--- config.mk ---
export PLATFORM = ihp-sg13g2
export DESIGN_NAME = sdr_cmd_monitor_flat
export DESIGN_NICKNAME = d
export VERILOG_FILES = /design/src/rtl/sdr_cmd_monitor_pkg.sv /design/src/rtl/sdr_cmd_monitor_if.sv /design/src/rtl/sdr_rd_lat_chk.sv /design/src/rtl/sdr_cmd_monitor.sv /design/src/flat_wrapper.sv
export SDC_FILE = /design/constraint.sdc
export NUM_CORES = 1
export LEC_CHECK = 0
export BUFFER_PORTS_ARGS = -buffer_cell sg13g2_buf_2
export CELL_PAD_IN_SITES_DETAIL_PLACEMENT = 0
export CELL_PAD_IN_SITES_GLOBAL_PLACEMENT = 1
export CORE_MARGIN = 20
export CORE_UTILIZATION = 30
export DETAILED_ROUTE_END_ITERATION = 7
export GPL_ROUTABILITY_DRIVEN = 1
export PLACE_DENSITY_LB_ADDON = 0.1
export REMOVE_ABC_BUFFERS = 1
export SLEW_MARGIN = 10
export SYNTH_ARGS = -nofsm -noshare
export SYNTH_HDL_FRONTEND = slang
export SYNTH_SLANG_ARGS = --single-unit
--- constraint.sdc ---
create_clock -name clk -period 5.4 [get_ports clk]
set_input_delay 0.81 -clock clk [delete_from_list [all_inputs] [get_ports clk]]
set_output_delay 0.81 -clock clk [all_outputs]
set_load 0.1 [all_outputs]
--- src/rtl/sdr_cmd_monitor_pkg.sv ---
// Shared types and constants for the SDRAM command-bus monitor.
package sdr_mon_pkg;

  typedef enum logic [2:0] {
    NOP = 3'd0,
    ACT = 3'd1,
    RD  = 3'd2,
    WR  = 3'd3,
    PRE = 3'd4,
    REF = 3'd5,
    MRS = 3'd6,
    BST = 3'd7
  } cmd_e;

  typedef enum logic [1:0] {
    S_INIT = 2'd0,
    S_MODE = 2'd1,
    S_RUN  = 2'd2
  } state_e;

  // Bit positions inside err_flags.
  localparam int ERR_RD_MISS = 0;  // expected read data never driven
  localparam int ERR_SPUR    = 1;  // read data driven with nothing due
  localparam int ERR_RFSH    = 2;  // refresh interval exceeded
  localparam int ERR_MRS_CAS = 3;  // MRS programs a CAS latency other than cfg
  localparam int ERR_EARLY   = 4;  // ACT/RD/WR issued before init completes
  localparam int NUM_ERR     = 5;

  // Command decode of the raw SDRAM pins; deselect or clock-disabled is a NOP.
  function automatic cmd_e decode_cmd(input logic cs, input logic cke,
                                      input logic ras, input logic cas,
                                      input logic we);
    cmd_e c;
    c = NOP;
    if (!cs && cke) begin
      case ({ras, cas, we})
        3'b111:  c = NOP;
        3'b011:  c = ACT;
        3'b101:  c = RD;
        3'b100:  c = WR;
        3'b010:  c = PRE;
        3'b001:  c = REF;
        3'b000:  c = MRS;
        default: c = BST;
      endcase
    end
    return c;
  endfunction

  // Number of error events raised in one cycle.
  function automatic logic [2:0] count_ones(input logic [NUM_ERR-1:0] v);
    logic [2:0] n;
    n = '0;
    for (int i = 0; i < NUM_ERR; i++) n = n + {2'b00, v[i]};
    return n;
  endfunction

endpackage

--- src/rtl/sdr_cmd_monitor_if.sv ---
// SDRAM command bus plus the memory model's read-data drive enable.
interface sdr_cmd_monitor_if;
  logic        cke;
  logic        cs;
  logic        ras;
  logic        cas;
  logic        we;
  logic [12:0] addr;
  logic        dataout_en;

  modport master (output cke, cs, ras, cas, we, addr, dataout_en);
  modport slave  (input  cke, cs, ras, cas, we, addr, dataout_en);
endinterface

--- src/rtl/sdr_rd_lat_chk.sv ---
// Read CAS-latency checker: one expectation bit per outstanding read,
// shifting toward index 0 where it must meet dataout_en.
module sdr_rd_lat_chk
  import sdr_mon_pkg::*;
#(
  parameter int MAX_CAS = 4
) (
  input  logic       clk,
  input  logic       reset,
  input  logic       rd_req,      // RD accepted while the device is running
  input  logic [2:0] cfg_cas,
  input  logic       dataout_en,
  output logic       rd_miss,
  output logic       rd_spur
);

  logic [MAX_CAS-1:0] pipe_q;
  logic [MAX_CAS-1:0] pipe_d;
  logic               den_q;
  logic               due;

  // Next expectation vector and the two error events for this cycle.
  always_comb begin
    // NOTE: every signal driven here gets a value before any branch, so no path leaves it unassigned and no latch is inferred.
    pipe_d  = pipe_q >> 1;
    due     = pipe_q[0];
    rd_miss = due && !dataout_en;
    rd_spur = dataout_en && !den_q && !due;
    // A CAS setting outside 1..MAX_CAS matches no slot, so the read goes untracked.
    for (int i = 0; i < MAX_CAS; i++) begin
      if (rd_req && cfg_cas == 3'(i + 1)) pipe_d[i] = 1'b1;
    end
  end

  // Expectation pipe and previous dataout_en for edge detection.
  always_ff @(posedge clk) begin
    // NOTE: state registers use non-blocking assignments so every flop samples pre-edge values regardless of statement order.
    if (reset) begin
      // NOTE: the pipe is cleared on reset; a surviving bit would report a miss for a read that reset already cancelled.
      pipe_q <= '0;
      den_q  <= 1'b0;
    end else begin
      pipe_q <= pipe_d;
      den_q  <= dataout_en;
    end
  end

endmodule

--- src/rtl/sdr_cmd_monitor.sv ---
// SDRAM command-bus monitor: decode, init tracking, command statistics,
// refresh-interval and read-latency checking with sticky error flags.
module sdr_cmd_monitor
  import sdr_mon_pkg::*;
#(
  parameter int MAX_CAS    = 4,
  parameter int RFSH_SLACK = 64,
  parameter int CNT_W      = 16
) (
  input  logic                clk,
  input  logic                reset,
  sdr_cmd_monitor_if.slave    bus,
  input  logic [2:0]          cfg_sdr_cas,
  input  logic [11:0]         cfg_sdr_rfsh,
  input  logic                clr_err,
  output cmd_e                cmd,
  output state_e              mon_state,
  output logic [CNT_W-1:0]    act_cnt,
  output logic [CNT_W-1:0]    rd_cnt,
  output logic [CNT_W-1:0]    wr_cnt,
  output logic [CNT_W-1:0]    ref_cnt,
  output logic [12:0]         rfsh_gap,
  output logic [NUM_ERR-1:0]  err_flags,
  output logic [7:0]          err_cnt
);

  localparam logic [12:0] GAP_MAX = 13'h1fff;

  cmd_e               cmd_now;
  state_e             state_q;
  state_e             state_d;
  logic               mrs_check;
  logic               rd_miss;
  logic               rd_spur;
  logic               rfsh_ovd;
  logic [12:0]        gap_d;
  logic [12:0]        rfsh_limit;
  logic [NUM_ERR-1:0] err_ev;
  logic [NUM_ERR-1:0] flags_d;
  logic [8:0]         cnt_sum;
  logic [7:0]         cnt_d;
  logic               unused_addr;

  assign cmd_now     = decode_cmd(bus.cs, bus.cke, bus.ras, bus.cas, bus.we);
  assign mon_state   = state_q;
  assign unused_addr = ^{bus.addr[12:11], bus.addr[9:7], bus.addr[3:0]};

  // Overdue threshold; 4095 + slack + 1 stays well inside 13 bits.
  assign rfsh_limit = 13'(cfg_sdr_rfsh) + 13'(RFSH_SLACK) + 13'd1;

  sdr_rd_lat_chk #(.MAX_CAS(MAX_CAS)) u_rd_lat_chk (
    .clk        (clk),
    .reset      (reset),
    .rd_req     ((cmd_now == RD) && (state_q == S_RUN)),
    .cfg_cas    (cfg_sdr_cas),
    .dataout_en (bus.dataout_en),
    .rd_miss    (rd_miss),
    .rd_spur    (rd_spur)
  );

  // Init-sequence FSM next state; flags every MRS that completes or restarts init.
  always_comb begin
    state_d   = state_q;
    mrs_check = 1'b0;
    case (state_q)
      S_INIT: if (cmd_now == PRE && bus.addr[10]) state_d = S_MODE;
      S_MODE: if (cmd_now == MRS) begin
        state_d   = S_RUN;
        mrs_check = 1'b1;
      end
      S_RUN: if (cmd_now == MRS) begin
        state_d   = S_MODE;
        mrs_check = 1'b1;
      end
      default: state_d = S_INIT;
    endcase
  end

  // Refresh gap: counts enabled cycles in S_RUN, cleared by REF, pinned at 0 elsewhere.
  always_comb begin
    gap_d = rfsh_gap;
    if (state_q != S_RUN || cmd_now == REF) gap_d = '0;
    else if (bus.cke && rfsh_gap != GAP_MAX) gap_d = rfsh_gap + 13'd1;
    // Fires only on the step onto the limit, not while the gap sits there.
    rfsh_ovd = (state_q == S_RUN) && (gap_d == rfsh_limit) && (rfsh_gap != rfsh_limit);
  end

  // Error events, sticky flags and saturating event count; a new event beats clr_err.
  always_comb begin
    err_ev              = '0;
    err_ev[ERR_RD_MISS] = rd_miss;
    err_ev[ERR_SPUR]    = rd_spur;
    err_ev[ERR_RFSH]    = rfsh_ovd;
    err_ev[ERR_MRS_CAS] = mrs_check && (bus.addr[6:4] != cfg_sdr_cas);
    err_ev[ERR_EARLY]   = (state_q != S_RUN) && (cmd_now inside {ACT, RD, WR});
    flags_d = (clr_err ? '0 : err_flags) | err_ev;
    cnt_sum = {1'b0, (clr_err ? 8'd0 : err_cnt)} + 9'(count_ones(err_ev));
    cnt_d   = cnt_sum[8] ? 8'hff : cnt_sum[7:0];
  end

  // Registered outputs: command, state, statistics and error state.
  always_ff @(posedge clk) begin
    if (reset) begin
      cmd       <= NOP;
      state_q   <= S_INIT;
      act_cnt   <= '0;
      rd_cnt    <= '0;
      wr_cnt    <= '0;
      ref_cnt   <= '0;
      rfsh_gap  <= '0;
      err_flags <= '0;
      err_cnt   <= '0;
    end else begin
      cmd       <= cmd_now;
      state_q   <= state_d;
      rfsh_gap  <= gap_d;
      err_flags <= flags_d;
      err_cnt   <= cnt_d;
      if (cmd_now == ACT) act_cnt <= act_cnt + CNT_W'(1);
      if (cmd_now == RD)  rd_cnt  <= rd_cnt  + CNT_W'(1);
      if (cmd_now == WR)  wr_cnt  <= wr_cnt  + CNT_W'(1);
      if (cmd_now == REF) ref_cnt <= ref_cnt + CNT_W'(1);
    end
  end

endmodule

--- src/flat_wrapper.sv ---
// flat-port wrapper written by rule: the top's interface ports become plain ports
module sdr_cmd_monitor_flat import sdr_mon_pkg::*;
#(
  parameter int MAX_CAS    = 4,
  parameter int RFSH_SLACK = 64,
  parameter int CNT_W      = 16
)
  (clk, reset, cfg_sdr_cas, cfg_sdr_rfsh, clr_err, cmd, mon_state, act_cnt, rd_cnt, wr_cnt, ref_cnt, rfsh_gap, err_flags, err_cnt, bus_cke, bus_cs, bus_ras, bus_cas, bus_we, bus_addr, bus_dataout_en);
  sdr_cmd_monitor_if bus_i ();
  input  logic clk;
  input  logic reset;
  input  logic [2:0] cfg_sdr_cas;
  input  logic [11:0] cfg_sdr_rfsh;
  input  logic clr_err;
  output cmd_e cmd;
  output state_e mon_state;
  output logic [CNT_W-1:0] act_cnt;
  output logic [CNT_W-1:0] rd_cnt;
  output logic [CNT_W-1:0] wr_cnt;
  output logic [CNT_W-1:0] ref_cnt;
  output logic [12:0] rfsh_gap;
  output logic [NUM_ERR-1:0] err_flags;
  output logic [7:0] err_cnt;
  input wire logic [$bits(bus_i.cke)-1:0] bus_cke;
  input wire logic [$bits(bus_i.cs)-1:0] bus_cs;
  input wire logic [$bits(bus_i.ras)-1:0] bus_ras;
  input wire logic [$bits(bus_i.cas)-1:0] bus_cas;
  input wire logic [$bits(bus_i.we)-1:0] bus_we;
  input wire logic [$bits(bus_i.addr)-1:0] bus_addr;
  input wire logic [$bits(bus_i.dataout_en)-1:0] bus_dataout_en;
  assign bus_i.cke = bus_cke;
  assign bus_i.cs = bus_cs;
  assign bus_i.ras = bus_ras;
  assign bus_i.cas = bus_cas;
  assign bus_i.we = bus_we;
  assign bus_i.addr = bus_addr;
  assign bus_i.dataout_en = bus_dataout_en;
  sdr_cmd_monitor #(.MAX_CAS(MAX_CAS), .RFSH_SLACK(RFSH_SLACK), .CNT_W(CNT_W)) u_core (.clk(clk), .reset(reset), .bus(bus_i), .cfg_sdr_cas(cfg_sdr_cas), .cfg_sdr_rfsh(cfg_sdr_rfsh), .clr_err(clr_err), .cmd(cmd), .mon_state(mon_state), .act_cnt(act_cnt), .rd_cnt(rd_cnt), .wr_cnt(wr_cnt), .ref_cnt(ref_cnt), .rfsh_gap(rfsh_gap), .err_flags(err_flags), .err_cnt(err_cnt));
endmodule
Yosys cells after proc, flatten, opt, wreduce, memory -nomap -nowiden
Index checks and enable logic that the tools add are counted.

word-level totals
  flip-flop bits (word level) = 100
  output and inout port bits = 95
  bits of input ports = 37

operators by class
  $add $sub $neg = 12
  reduce and logical (&&, ||, !) cells = 25
  mux-type cells = 17
  equal/unequal tests = 26
  bitwise logic cells = 1

operators with widths
  kind                                           number
  adder 16 x 1 -> 16 bit, second input constant  4
  adder 13 x 1 -> 13 bit, second input constant  2
  2-to-1 mux 13 bit                              2
  == test 3 bit, second input constant           7
  case mux 3 bit (7 select lines)                1
  == test 3 x 2 -> 1 bit, second input constant  6
  2-to-1 mux 8 bit                               2
  logical AND 1 bit                              15
  adder 12 x 7 -> 13 bit, second input constant  1
  == test 13 bit                                 1
  != test 13 bit                                 1
  != test 13 bit, second input constant          1
  adder 3 x 1 -> 3 bit                           3
  adder 8 x 3 -> 9 bit                           1
  == test 3 x 1 -> 1 bit, second input constant  3
  2-to-1 mux 1 bit                               6
  2-to-1 mux 2 bit                               3
  case mux 2 bit (3 select lines)                1
  2-to-1 mux 5 bit                               1
  OR 5 bit                                       1
  logical NOT 1 bit                              4
  != test 2 x 1 -> 1 bit, second input constant  2
  != test 2 bit, second input constant           2
  logical NOT 3 bit                              1
  10 further kinds                               10

Logic depth before layout (Yosys ltp)
Gate-level depths: netlist of the first run.

  word-level depth = 14
  gate-level depth with buffers = 15

Hierarchy
Synthesis of the first run repeated with hierarchy kept, for this count alone.

unflattened totals
  cell total of the unflattened synthesis = 763
  area total of the unflattened synthesis = 11729.8 µm²

by module, submodules not included
  module           cells each  sequential area each (µm²)  times used  area an instance (µm²)
  sdr_cmd_monitor  740         4653.9                      1           11334.2
  sdr_rd_lat_chk   23          244.9                       1           395.5

Worst setup path after synthesis of the first run
Ideal clock, no wire load.

  path kind = input-to-reg
  start = in bus_cke
  end = reg u_core.err_cnt[6]
  stages on the path = 14
  library setup time = 117 ps
  setup slack = 2750 ps
  data arrival time = 2532 ps
  path buffers = 3
  cell sequence = buf_16 nand3_1 buf_4 nor4_2 and3_1 a221oi_1 or3_1 a221oi_1 and4_1 a21o_2 nand4_1 buf_4 or3_1 and3_1

between the ends
  cells in the longest elaborated chain, start to end = 13
  elaborated cells between the ends (all ways) = 24
  those cells by class = add/sub (4); eq/ne (6); mux (6); reduce/logical (8)

RTL lines
  element                            line                       source
  start: declaration                 flat_wrapper.sv:24         input wire logic [$bits(bus_i.cke)-1:0] bus_cke;
  logical AND 1 bit                  sdr_cmd_monitor_pkg.sv:35  if (!cs && cke) begin
  2-to-1 mux 3 bit                   sdr_cmd_monitor_pkg.sv:35
  == test 3 bit                      sdr_cmd_monitor.sv:82      if (state_q != S_RUN || cmd_now == REF) gap_d = '0;
  logical OR 1 bit                   sdr_cmd_monitor.sv:82
  2-to-1 mux 13 bit                  sdr_cmd_monitor.sv:82
  == test 13 bit                     sdr_cmd_monitor.sv:85      rfsh_ovd = (state_q == S_RUN) && (gap_d == rfsh_limit) && (rfsh_gap != rfsh_limit);
  logical AND 1 bit (2 in a row)     sdr_cmd_monitor.sv:85
  adder 3 x 1 -> 3 bit (2 in a row)  sdr_cmd_monitor_pkg.sv:54  for (int i = 0; i < NUM_ERR; i++) n = n + {2'b00, v[i]};
  adder 3 x 1 -> 3 bit (*)           sdr_cmd_monitor_pkg.sv:54
  adder 8 x 3 -> 9 bit (*)           sdr_cmd_monitor.sv:97      cnt_sum = {1'b0, (clr_err ? 8'd0 : err_cnt)} + 9'(count_ones(err_ev));
  2-to-1 mux 8 bit (*)               sdr_cmd_monitor.sv:98      cnt_d = cnt_sum[8] ? 8'hff : cnt_sum[7:0];
  end signal: assignment             sdr_cmd_monitor.sv:118     err_cnt <= cnt_d;
  end: declaration                   sdr_cmd_monitor.sv:24      output logic [7:0] err_cnt

Every way passes the cells marked *; elsewhere a longest branch is shown, timed or not.
A chain may end at the register's enable or synchronous reset.

Worst setup path after layout of the first run
Same ends and word-level chain as after synthesis.

==> run summary, run 1 <==
Tap Cells - 0
Setup bufs post-CTS - 0
CP Cell Sequence - buf_2 > nand3_1 > nor4_2 > and3_1 > a221oi_1 > or3_1 > a221oi_1 > and4_1 > a21o_2 > nand4_1 > buf_1 > or3_1 > and3_1
Required @ worst endpoint - 5.59 ns
PortBufs - 122
Antenna Diode Count - 0
CTS tree - done
Placer Congestion - 0.505
Cell count after synthesis - 727
Row cnt - 51
Hold Crit Class - flop to flop
Die area - 55800 um2
Layout Cells excl Fill - 954
Crit path buf inv count - 2
Register area share after synthesis - 42.4%
Nets - 981
F_max - 346 MHz
Slowest CP cell - nor4_2
Reg-to-reg setup timing slack - 2.86 ns
Share of Yosys cell area claimed by the top area cell type - 42.4%
Fin. Hold Viols - 0
Vias per Instance - 5.49
Ys Warns - 1
CP arrival - 3.08 ns
Top cells by area, synth - dfrbpq_1 42%, xnor2_1 6.9%, nor2_1 6.7%, xor2_1 5.3%, nand2_1 3.6%
Vias in the first global route - 5371
Routed length per instance - 25.4 um
Critical Path Start Type - primary input
Die width - 236 um
Setup crit end - u_core.err_cnt[6]
Maxcap violations - 0
Root Driver - buf_8
Failing checks - max-fanout violations
Pwr Total - 1790 uW
PostCTS Resize Cnt - 0
ANT nets after route - 0
Clock tree buffer depth - 2
Stages on worst setup path - 13
CP endpoint kind - flop
# IOs - 132
Metal4 usage - 0%
Cts hold-fix bufs - 0
Worst Tran Pin Value - 0.422 ns
DRT iter0 DRCs - 267
Global Route Usage Sum - 5.84%
Final setup fails - 0
Antenna violations before repair - 0
Reg2reg end - u_core.err_cnt[6]
Die H - 236 um
RR Startpoint - u_core.rfsh_gap[1]
Clock skew - 0.00471 ns
Fraction of layout cells with a size suffix above 1 - 16.9%
Post-Syn Area - 11500 um2
Reg2reg path depth - 12
Grt Metal2 use - 14.1%
H-Tree Depth - 4
Clk sinks - 100
Worst-skew pair later-pin latency - 0.30 ns
DRT Pass-1 Iters - 4
Drc violations - 0
CP Max Fanout - 8
Area leader, netlist - dfrbpq_1
P&R area growth vs syn - 17.8%
Num CTS Buffers - 17
Part of the cycle the worst path needs - 53.5%
Starting density of the core - 30.6%
Synth Register Bits - 100
First-pass GRT wire length - 37300 um
Largest net degree at the start of global routing - 17
Max VDD drop - 2460 uV
Vias - 5236
Critical path type - primary input to flop
GR Layer Usage Metal3 - 9.70%
Post-synthesis cell type count - 42
TNS Setup - 0 ns
Crit-path max cell delay - 0.36 ns
Slew margin rel. - 83.2%
Post-layout minimum cycle time - 2.89 ns
Critical path startpoint - bus_cke
Power Dens Cells - 131 nW/um2
Status - complete, but fails checks
Grt peak-use layer - Metal2
DP Cell Count - 925
Pins Over Slew Limit - 0
Max-fanout violation count - 1
Pleak - 1.55 uW
RSZ-0062 raised after global routing - false
DP HPWL - 19600 um
Synth Area per Inst - 15.9 um2
Core Region - 37800 um2
GRT overflow - 0
Worst-path clk slew - 0.03 ns
Delay-heaviest family, CP - simple AND/OR/NAND/NOR gates
Routed WL - 24200 um
==> cell usage in the layout, fill, tap and decap left out, types with 3 or more instances in the layout <==
| master | n |
|---|---|
| nand2b_1 | 13 |
| xor2_1 | 42 |
| a21oi_1 | 33 |
| inv_1 | 36 |
| and2_1 | 17 |
| and4_1 | 16 |
| a21o_1 | 7 |
| tiehi | 100 |
| nor4_2 | 4 |
| or3_1 | 5 |
| buf_2 | 122 |
| mux2_1 | 5 |
| buf_16 | 16 |
| nor4_1 | 7 |
| nand3_1 | 32 |
| nor2_1 | 106 |
| a21oi_2 | 3 |
| nand3b_1 | 10 |
| o21ai_1 | 21 |
| dfrbpq_1 | 100 |
| xnor2_1 | 55 |
| or2_1 | 7 |
| a22oi_1 | 6 |
| nor2_2 | 5 |
| buf_1 | 36 |
| nor3_1 | 21 |
| nand2_1 | 57 |
| a221oi_1 | 14 |
| nor2b_1 | 17 |
| and3_1 | 10 |
| nand4_1 | 18 |
==> worst reg2reg max path, stage by stage, from the launching register on <==
cell      delay (ns)
dfrbpq_1        0.24
nand3_1         0.33
nor4_2          0.36
and3_1          0.19
a221oi_1        0.08
or3_1           0.18
a221oi_1        0.14
and4_1          0.20
a21o_2          0.14
nand4_1         0.13
buf_1           0.17
or3_1           0.17
and3_1          0.08
==> state kept, by name (all words and copies together), names as in the netlist, 4 cells and up <==
signal and cells:
u_core.u_rd_lat_chk.pipe_q 4, u_core.wr_cnt 16, u_core.err_cnt 8, u_core.rfsh_gap 13, u_core.err_flags 5, u_core.ref_cnt 16, u_core.act_cnt 16, u_core.rd_cnt 16
==> per-stage QoR <==
step | util (%) | setup slack [ns] | area (um2) | hold slack, ns
floorplan | - | 2.59 | 11400 | 0.251
global placement | 33.9 | 2.22 | 12800 | 0.259
global route | 36.0 | 2.30 | 13600 | 0.287
CTS | 36.0 | 2.53 | 13600 | 0.272
detailed placement | 33.9 | 2.19 | 12800 | 0.263
finish | 36.0 | 2.51 | 13600 | 0.271
==> Yosys cell counts, drive strengths merged <==
cell type and count:
a21o 9, a21oi 36, a221oi 14, a22oi 6
and2 17, and3 11, and4 16, buf 59
dfrbpq 100, inv 25, mux2 5, nand2 58
nand2b 15, nand3 32, nand3b 10, nand4 18
nor2 111, nor2b 17, nor3 22, nor4 11
o21ai 21, or2 8, or3 6, or4 2
tiehi 1, xnor2 55, xor2 42
==> routing by layer <==
| layer | wire (um) | up-vias |
|---|---|---|
| Metal4 | 299 | 0 |
| Metal1 | - | 2856 |
| Metal5 | 0 | - |
| Metal3 | 11100 | 58 |
| Metal2 | 12800 | 2322 |
==> worst min path at each step <==
| stage | startpoint | endpoint | cells after the start |
|---|---|---|---|
| floorplan | u_core.u_rd_lat_chk.pipe_q[1] | u_core.u_rd_lat_chk.pipe_q[0] | 2 |
| global placement | u_core.u_rd_lat_chk.pipe_q[2] | u_core.u_rd_lat_chk.pipe_q[1] | 2 |
| detailed placement | u_core.u_rd_lat_chk.pipe_q[2] | u_core.u_rd_lat_chk.pipe_q[1] | 2 |
| CTS | u_core.u_rd_lat_chk.pipe_q[2] | u_core.u_rd_lat_chk.pipe_q[1] | 2 |
| global route | u_core.u_rd_lat_chk.pipe_q[2] | u_core.u_rd_lat_chk.pipe_q[1] | 2 |
| finish | u_core.u_rd_lat_chk.pipe_q[2] | u_core.u_rd_lat_chk.pipe_q[1] | 2 |
==> power breakdown <==
group          internal, uW  switching, uW  total (uW)
Clock                   450            235         687
Sequential             1010           1.61        1010
Combinational          29.9           62.9        92.9
Total                  1490            300        1790
==> cells by family (layout without fill, tap and decap cells) <==
family	after synthesis	count (layout)	share of synthesized area [%]
flops	100	100	42.4
compound gates	86	86	7.96
simple gates	354	354	28.1
mux	5	5	0.786
other cells	1	100	0.0629
xor+xnor	97	97	12.2
buf+inv	84	212	8.50
==> cell type report <==
type                    instances  area, um2
tie cells                     100        726
flip-flops and latches        100       4900
repair buffers                158       1370
multi-input cells             542       5660
inverters                      25        138
clock inverters                12       65.3
fillers                      2528      24100
clock buffers                  17        749
(Power assumes the default switching activity.)
==> run 2, diff against run 1 <==
==> constraint.sdc (replaced) <==
create_clock -name clk -period 2.52 [get_ports clk]
set_input_delay 0.378 -clock clk [delete_from_list [all_inputs] [get_ports clk]]
set_output_delay 0.378 -clock clk [all_outputs]
set_load 0.1 [all_outputs]
==> run 2 against run 1 <==
Effect of this change:
- the run still ends with max-fanout violations unresolved
- count of clock-buffer cells in the layout unchanged
- die area unchanged
- final cell count increased by 4.9%
- hold slack got worse by 0.022 ns
==> run summary, run 2 (same netlist as run 1, synthesis figures left out) <==
DP HPWL - 20300 um
Pleak - 1.53 uW
GRT overflow - 0
Delay-heaviest family, CP - simple AND/OR/NAND/NOR gates
Grt peak-use layer - Metal2
Part of the cycle the worst path needs - 92.0%
Vias in the first global route - 5835
Global Route Usage Sum - 6.11%
Reg2reg end - u_core.err_cnt[6]
Sequential share of power - 56.1%
Worst-skew pair later-pin latency - 0.30 ns
Clk sinks - 100
Clk network pwr share - 38.5%
Starting density of the core - 30.6%
Area of the multi-input gates - 5660 um2
Grt Metal2 use - 14.6%
Switching fraction of total power - 17.1%
GR Layer Usage Metal3 - 10.3%
Crit-path max cell delay - 0.28 ns
P_sw - 659 uW
Drc violations - 0
DRT iter0 DRCs - 244
Worst Hold Depth - 2
Cell internal pwr - 3190 uW
First-pass GRT wire length - 39000 um
Die width - 236 um
CP arrival - 2.50 ns
Status - complete, but fails checks
DP Cell Count - 970
Final setup fails - 0
WHS - 0.248 ns
CP Cell Sequence - and4_1 > nand4_1 > a21o_1 > a221oi_1 > nand2_2 > a221oi_1 > and4_1 > a21o_2 > nand4_1 > buf_4 > or3_1 > and3_1
RR Startpoint - u_core.rfsh_gap[9]
Cts hold-fix bufs - 0
Worst-path clk slew - 0.03 ns
Hold path startpoint - cfg_sdr_cas[0]
Final Cell Area - 14000 um2
Layout Cells excl Fill - 1001
Clock skew - 0.0113 ns
Commonest non-fill, non-tap cell in the layout - buf_2
Die area - 55800 um2
Nets - 1028
RSZ-0062 raised after global routing - false
Reg-to-reg setup timing slack - 0.20 ns
H-Tree Depth - 4
# IOs - 132
Detail Route Metal3 WL - 11500 um
Post-layout minimum cycle time - 2.32 ns
Power Dens Cells - 275 nW/um2
Failing checks - max-fanout violations
Part of the power in combinational logic - 5.4%
Num CTS Buffers - 17
Slowest CP cell - and4_1
Vias - 5362
Pins Over Slew Limit - 0
Hold endpoint - u_core.u_rd_lat_chk.pipe_q[3]
Fraction of layout cells with a size suffix above 1 - 16.8%
Tap Cells - 0
Largest net degree at the start of global routing - 17
PortBufs - 122
Vias per Instance - 5.36
Routed wl Metal4 - 93 um
Clock tree buffer depth - 2
Antenna violations before repair - 0
ANT nets after route - 0
Dpl cell area - 13200 um2
Reg2reg path depth - 12
Routed length per instance - 24.8 um
F_max - 431 MHz
Most frequent cells in the layout - 124 x buf_2, 106 x nor2_1, 100 x tiehi
Crit path buf inv count - 1
Worst Tran Pin Value - 0.301 ns
CP Max Fanout - 7
Required @ worst endpoint - 2.71 ns
Critical path type - flop to flop
Fin. Hold Viols - 0
Reg area - 4900 um2
Hold Crit Class - primary input to flop
Row cnt - 51
Metal4 usage - 0%
Metal2 WL - 13200 um
P&R area growth vs syn - 21.2%
Max-fanout violation count - 1
Antenna Diode Count - 0
CTS tree - done
DRT Pass-1 Iters - 4
Core Region - 37800 um2
Maxcap violations - 0
Root Driver - buf_8
Die H - 236 um
Placer Congestion - 0.505
Max VDD drop - 4940 uV
Critical Path Start Type - flop
Routed WL - 24900 um
TNS Setup - 0 ns
CP endpoint kind - flop
Fill cells - 2482
Slew margin rel. - 88.0%
-- run 2: cell types whose count changed in the layout (fill, tap and decap cells not counted) --
cell      change
buf_2         +2
dfrbpq_2      +1
buf_4         +3
buf_8         +1
dfrbpq_1      -1
buf_1        +41
-- run 2: worst max-delay path by stage --
stage / from / endpoint / slack [ns] / depth (start not counted)
floorplan: u_core.rfsh_gap[1] / u_core.err_cnt[6] / -0.18 / 11
global placement: bus_cke / u_core.err_cnt[6] / 0.04 / 14
detailed placement: bus_cke / u_core.err_cnt[6] / -0.03 / 13
CTS: u_core.rfsh_gap[2] / u_core.err_cnt[6] / 0.14 / 13
global route: u_core.rfsh_gap[9] / u_core.err_cnt[6] / 0.008 / 12
finish: u_core.rfsh_gap[9] / u_core.err_cnt[6] / 0.20 / 12
-- run 2: power groups by stage --
stage / combinational (uW) / clock (uW) / sequential [uW]
5_1_grt: 232 / 1600 / 2160
6_report: 206 / 1480 / 2160
3_3_place_gp: 204 / 0 / 2180
3_5_place_dp: 206 / 0 / 2180
2_1_floorplan: 95.7 / 0 / 2200
4_1_cts: 207 / 1540 / 2160
-- run 2: metal layers --
| layer | vias up | share of wire (%) |
|---|---|---|
| Metal1 | 2957 | - |
| Metal3 | 22 | 46 |
| Metal5 | - | 0 |
| Metal4 | 0 | 0.37 |
| Metal2 | 2383 | 53 |
-- run 2: final cells by class --
cell class	instances	area share, %
timing repair buffer	205	12.5
inverter	25	0.986
tie	100	5.19
clock inverter	12	0.467
clock buffer	17	5.36
sequential	100	35.0
multi-input combinational	542	40.5
-- run 2: through the flow --
| step | utilization (%) | power [uW] | worst slack [ns] |
|---|---|---|---|
| floorplan | - | 2300 | -0.176 |
| global placement | 34.9 | 2380 | 0.0355 |
| detailed placement | 34.9 | 2390 | -0.0315 |
| CTS | 37.0 | 3910 | 0.142 |
| global route | 37.1 | 4000 | 0.00826 |
| finish | 37.1 | 3850 | 0.202 |
-- run 2: timing repair --
action,4_1_cts,5_1_grt
resized for setup,0,1
setup buffers,0,2
setup endpoints to repair,0,2
==> run 3, diff against run 2 <==
--- a/config.mk
+++ b/config.mk
@@ -8,6 +8,7 @@
 export BUFFER_PORTS_ARGS = -buffer_cell sg13g2_buf_2
 export CELL_PAD_IN_SITES_DETAIL_PLACEMENT = 0
 export CELL_PAD_IN_SITES_GLOBAL_PLACEMENT = 1
+export CORE_ASPECT_RATIO = 0.7
 export CORE_MARGIN = 20
 export CORE_UTILIZATION = 30
 export DETAILED_ROUTE_END_ITERATION = 7
==> constraint.sdc (replaced) <==
create_clock -name clk -period 2.8 [get_ports clk]
set_input_delay 0.42 -clock clk [delete_from_list [all_inputs] [get_ports clk]]
set_output_delay 0.42 -clock clk [all_outputs]
set_load 0.1 [all_outputs]
==> run 3 against run 2 <==
Effect of this change:
- the flow still finishes with violations (max-fanout violations)
- sequential cell count unchanged
- total power down 10%
- setup slack better by 0.093 ns
- combinational power shrank 10%
- wire length rose by 1.3%
- sequential power is 10% lower
- first-iteration DRC count grew 12%
- utilization down 0.19 points
- sequential share of layout area increased by 0.70 points
- clock power decreased by 11%
- global-route usage decreased by 0.075 points
==> run summary, run 3 (same netlist as run 1, synthesis figures left out) <==
Num CTS Buffers - 17
Switching fraction of total power - 16.8%
Pleak - 1.51 uW
Vias - 5287
Power Dens Cells - 252 nW/um2
Worst-skew pair later-pin latency - 0.31 ns
Core Region - 37200 um2
Post-layout minimum cycle time - 2.50 ns
Crit-path max cell delay - 0.39 ns
Most frequent cells in the layout - 124 x buf_2, 106 x nor2_1, 100 x dfrbpq_1, 100 x tiehi, 57 x nand2_1
P_sw - 578 uW
Die width - 274 um
CP Max Fanout - 8
First-pass GRT wire length - 38800 um
DRT Pass-1 Iters - 4
Die H - 204 um
Root Driver - buf_8
DP HPWL - 20500 um
Starting density of the core - 31.0%
Routed length per instance - 26.0 um
Required @ worst endpoint - 2.99 ns
Global Route Usage Sum - 6.03%
F_max - 399 MHz
Failing checks - max-fanout violations
Part of the power in combinational logic - 5.4%
Max VDD drop - 2630 uV
RSZ-0062 raised after global routing - false
Routed WL - 25200 um
Hold Crit Class - flop to flop
P&R area growth vs syn - 18.7%
Commonest non-fill, non-tap cell in the layout - buf_2
CTS tree - done
Slew margin rel. - 83.1%
Antenna violations before repair - 0
CP Cell Sequence - buf_1 > nand3_1 > nor4_1 > or2_1 > o21ai_1 > a221oi_1 > nor2_1 > and4_1 > a21o_2 > nand4_1 > buf_2 > or3_1 > and3_1
Worst Tran Pin Value - 0.424 ns
Worst-path clk slew - 0.03 ns
Final setup fails - 0
Setup bufs post-CTS - 0
Antenna Diode Count - 0
GRT overflow - 0
Fraction of layout cells with a size suffix above 1 - 16.8%
TNS Setup - 0 ns
Vias in the first global route - 5580
ANT nets after route - 0
Pins Over Slew Limit - 0
Critical path type - flop to flop
Clock tree buffer depth - 2
DRT iter0 DRCs - 273
DP Cell Count - 939
Sequential share of power - 56.4%
CP arrival - 2.70 ns
Max-fanout violation count - 1
Slowest CP cell - nor4_1
Clk sinks - 100
Layout Cells excl Fill - 968
WHS - 0.265 ns
PostCTS Resize Cnt - 0
H-Tree Depth - 4
Maxcap violations - 0
Largest net degree at the start of global routing - 17
Placer Congestion - 0.531
Row cnt - 42
CP endpoint kind - flop
Drc violations - 0
Vias per Instance - 5.46
Tap Cells - 0
Clock skew - 0.0180 ns
Clk network pwr share - 38.3%
Status - complete, but fails checks
PortBufs - 122
Critical Path Start Type - flop
# IOs - 132
Cell internal pwr - 2870 uW
Die area - 56000 um2
Fin. Hold Viols - 0
Part of the cycle the worst path needs - 89.5%
Cts hold-fix bufs - 0
Nets - 995
## run 3: cell types whose count changed in the layout (fill, tap and decap cells not counted)
cell      change
dfrbpq_1      +1
buf_8         -1
buf_4         -3
dfrbpq_2      -1
buf_1        -29
## run 3: metal layers
| layer | GRT usage [%] | vias up | routed length [um] |
|---|---|---|---|
| Metal1 | - | 2887 | - |
| Metal4 | 0 | 0 | 89 |
| Metal3 | 10.8 | 27 | 12300 |
| Metal2 | 13.6 | 2373 | 12800 |
| Metal5 | 0 | - | 0 |
## run 3: worst max-delay path, delay by kind of cell (launching register included)
| family | cells | cell delay (ns) |
|---|---|---|
| buffers and inverters | 2 | 0.33 |
| AO/OA/AOI/OAI | 3 | 0.60 |
| flip-flops | 1 | 0.27 |
| AND/OR/NAND/NOR | 8 | 1.21 |
## run 3: power by group through the flow
stage | Sequential (uW) | Clock, uW | Combinational, uW
floorplan | 1980 | 0 | 86.1
global placement | 1960 | 0 | 181
detailed placement | 1960 | 0 | 183
CTS | 1940 | 1370 | 184
global route | 1940 | 1420 | 206
finish | 1940 | 1320 | 185
## run 3: layout make-up
class / instances / area, um2
clock buffers: 17 / 749
clock inverters: 12 / 65.3
fillers: 2459 / 23500
inverters: 25 / 138
multi-input cells: 542 / 5660
flip-flops and latches: 100 / 4900
tie cells: 100 / 726
repair buffers: 172 / 1470
## run 3: worst paths after layout
| check | startpoint | slack [ns] | cells past startpoint | end |
|---|---|---|---|---|
| setup / recovery | u_core.rfsh_gap[2] | 0.30 | 13 | u_core.err_cnt[6] |
| hold reg to reg | u_core.u_rd_lat_chk.pipe_q[2] | 0.26 | 2 | u_core.u_rd_lat_chk.pipe_q[1] |
| hold / removal | u_core.u_rd_lat_chk.pipe_q[2] | 0.26 | 2 | u_core.u_rd_lat_chk.pipe_q[1] |
| setup reg to reg | u_core.rfsh_gap[2] | 0.30 | 13 | u_core.err_cnt[6] |
## run 3: per-stage QoR
step / instance area (um2) / util [%] / power, uW / setup slack [ns]
floorplan: 11400 / - / 2070 / 0.104
global placement: 12900 / 34.7 / 2140 / 0.107
detailed placement: 12900 / 34.7 / 2150 / 0.101
CTS: 13700 / 36.9 / 3490 / 0.371
global route: 13700 / 36.9 / 3570 / 0.185
finish: 13700 / 36.9 / 3450 / 0.295
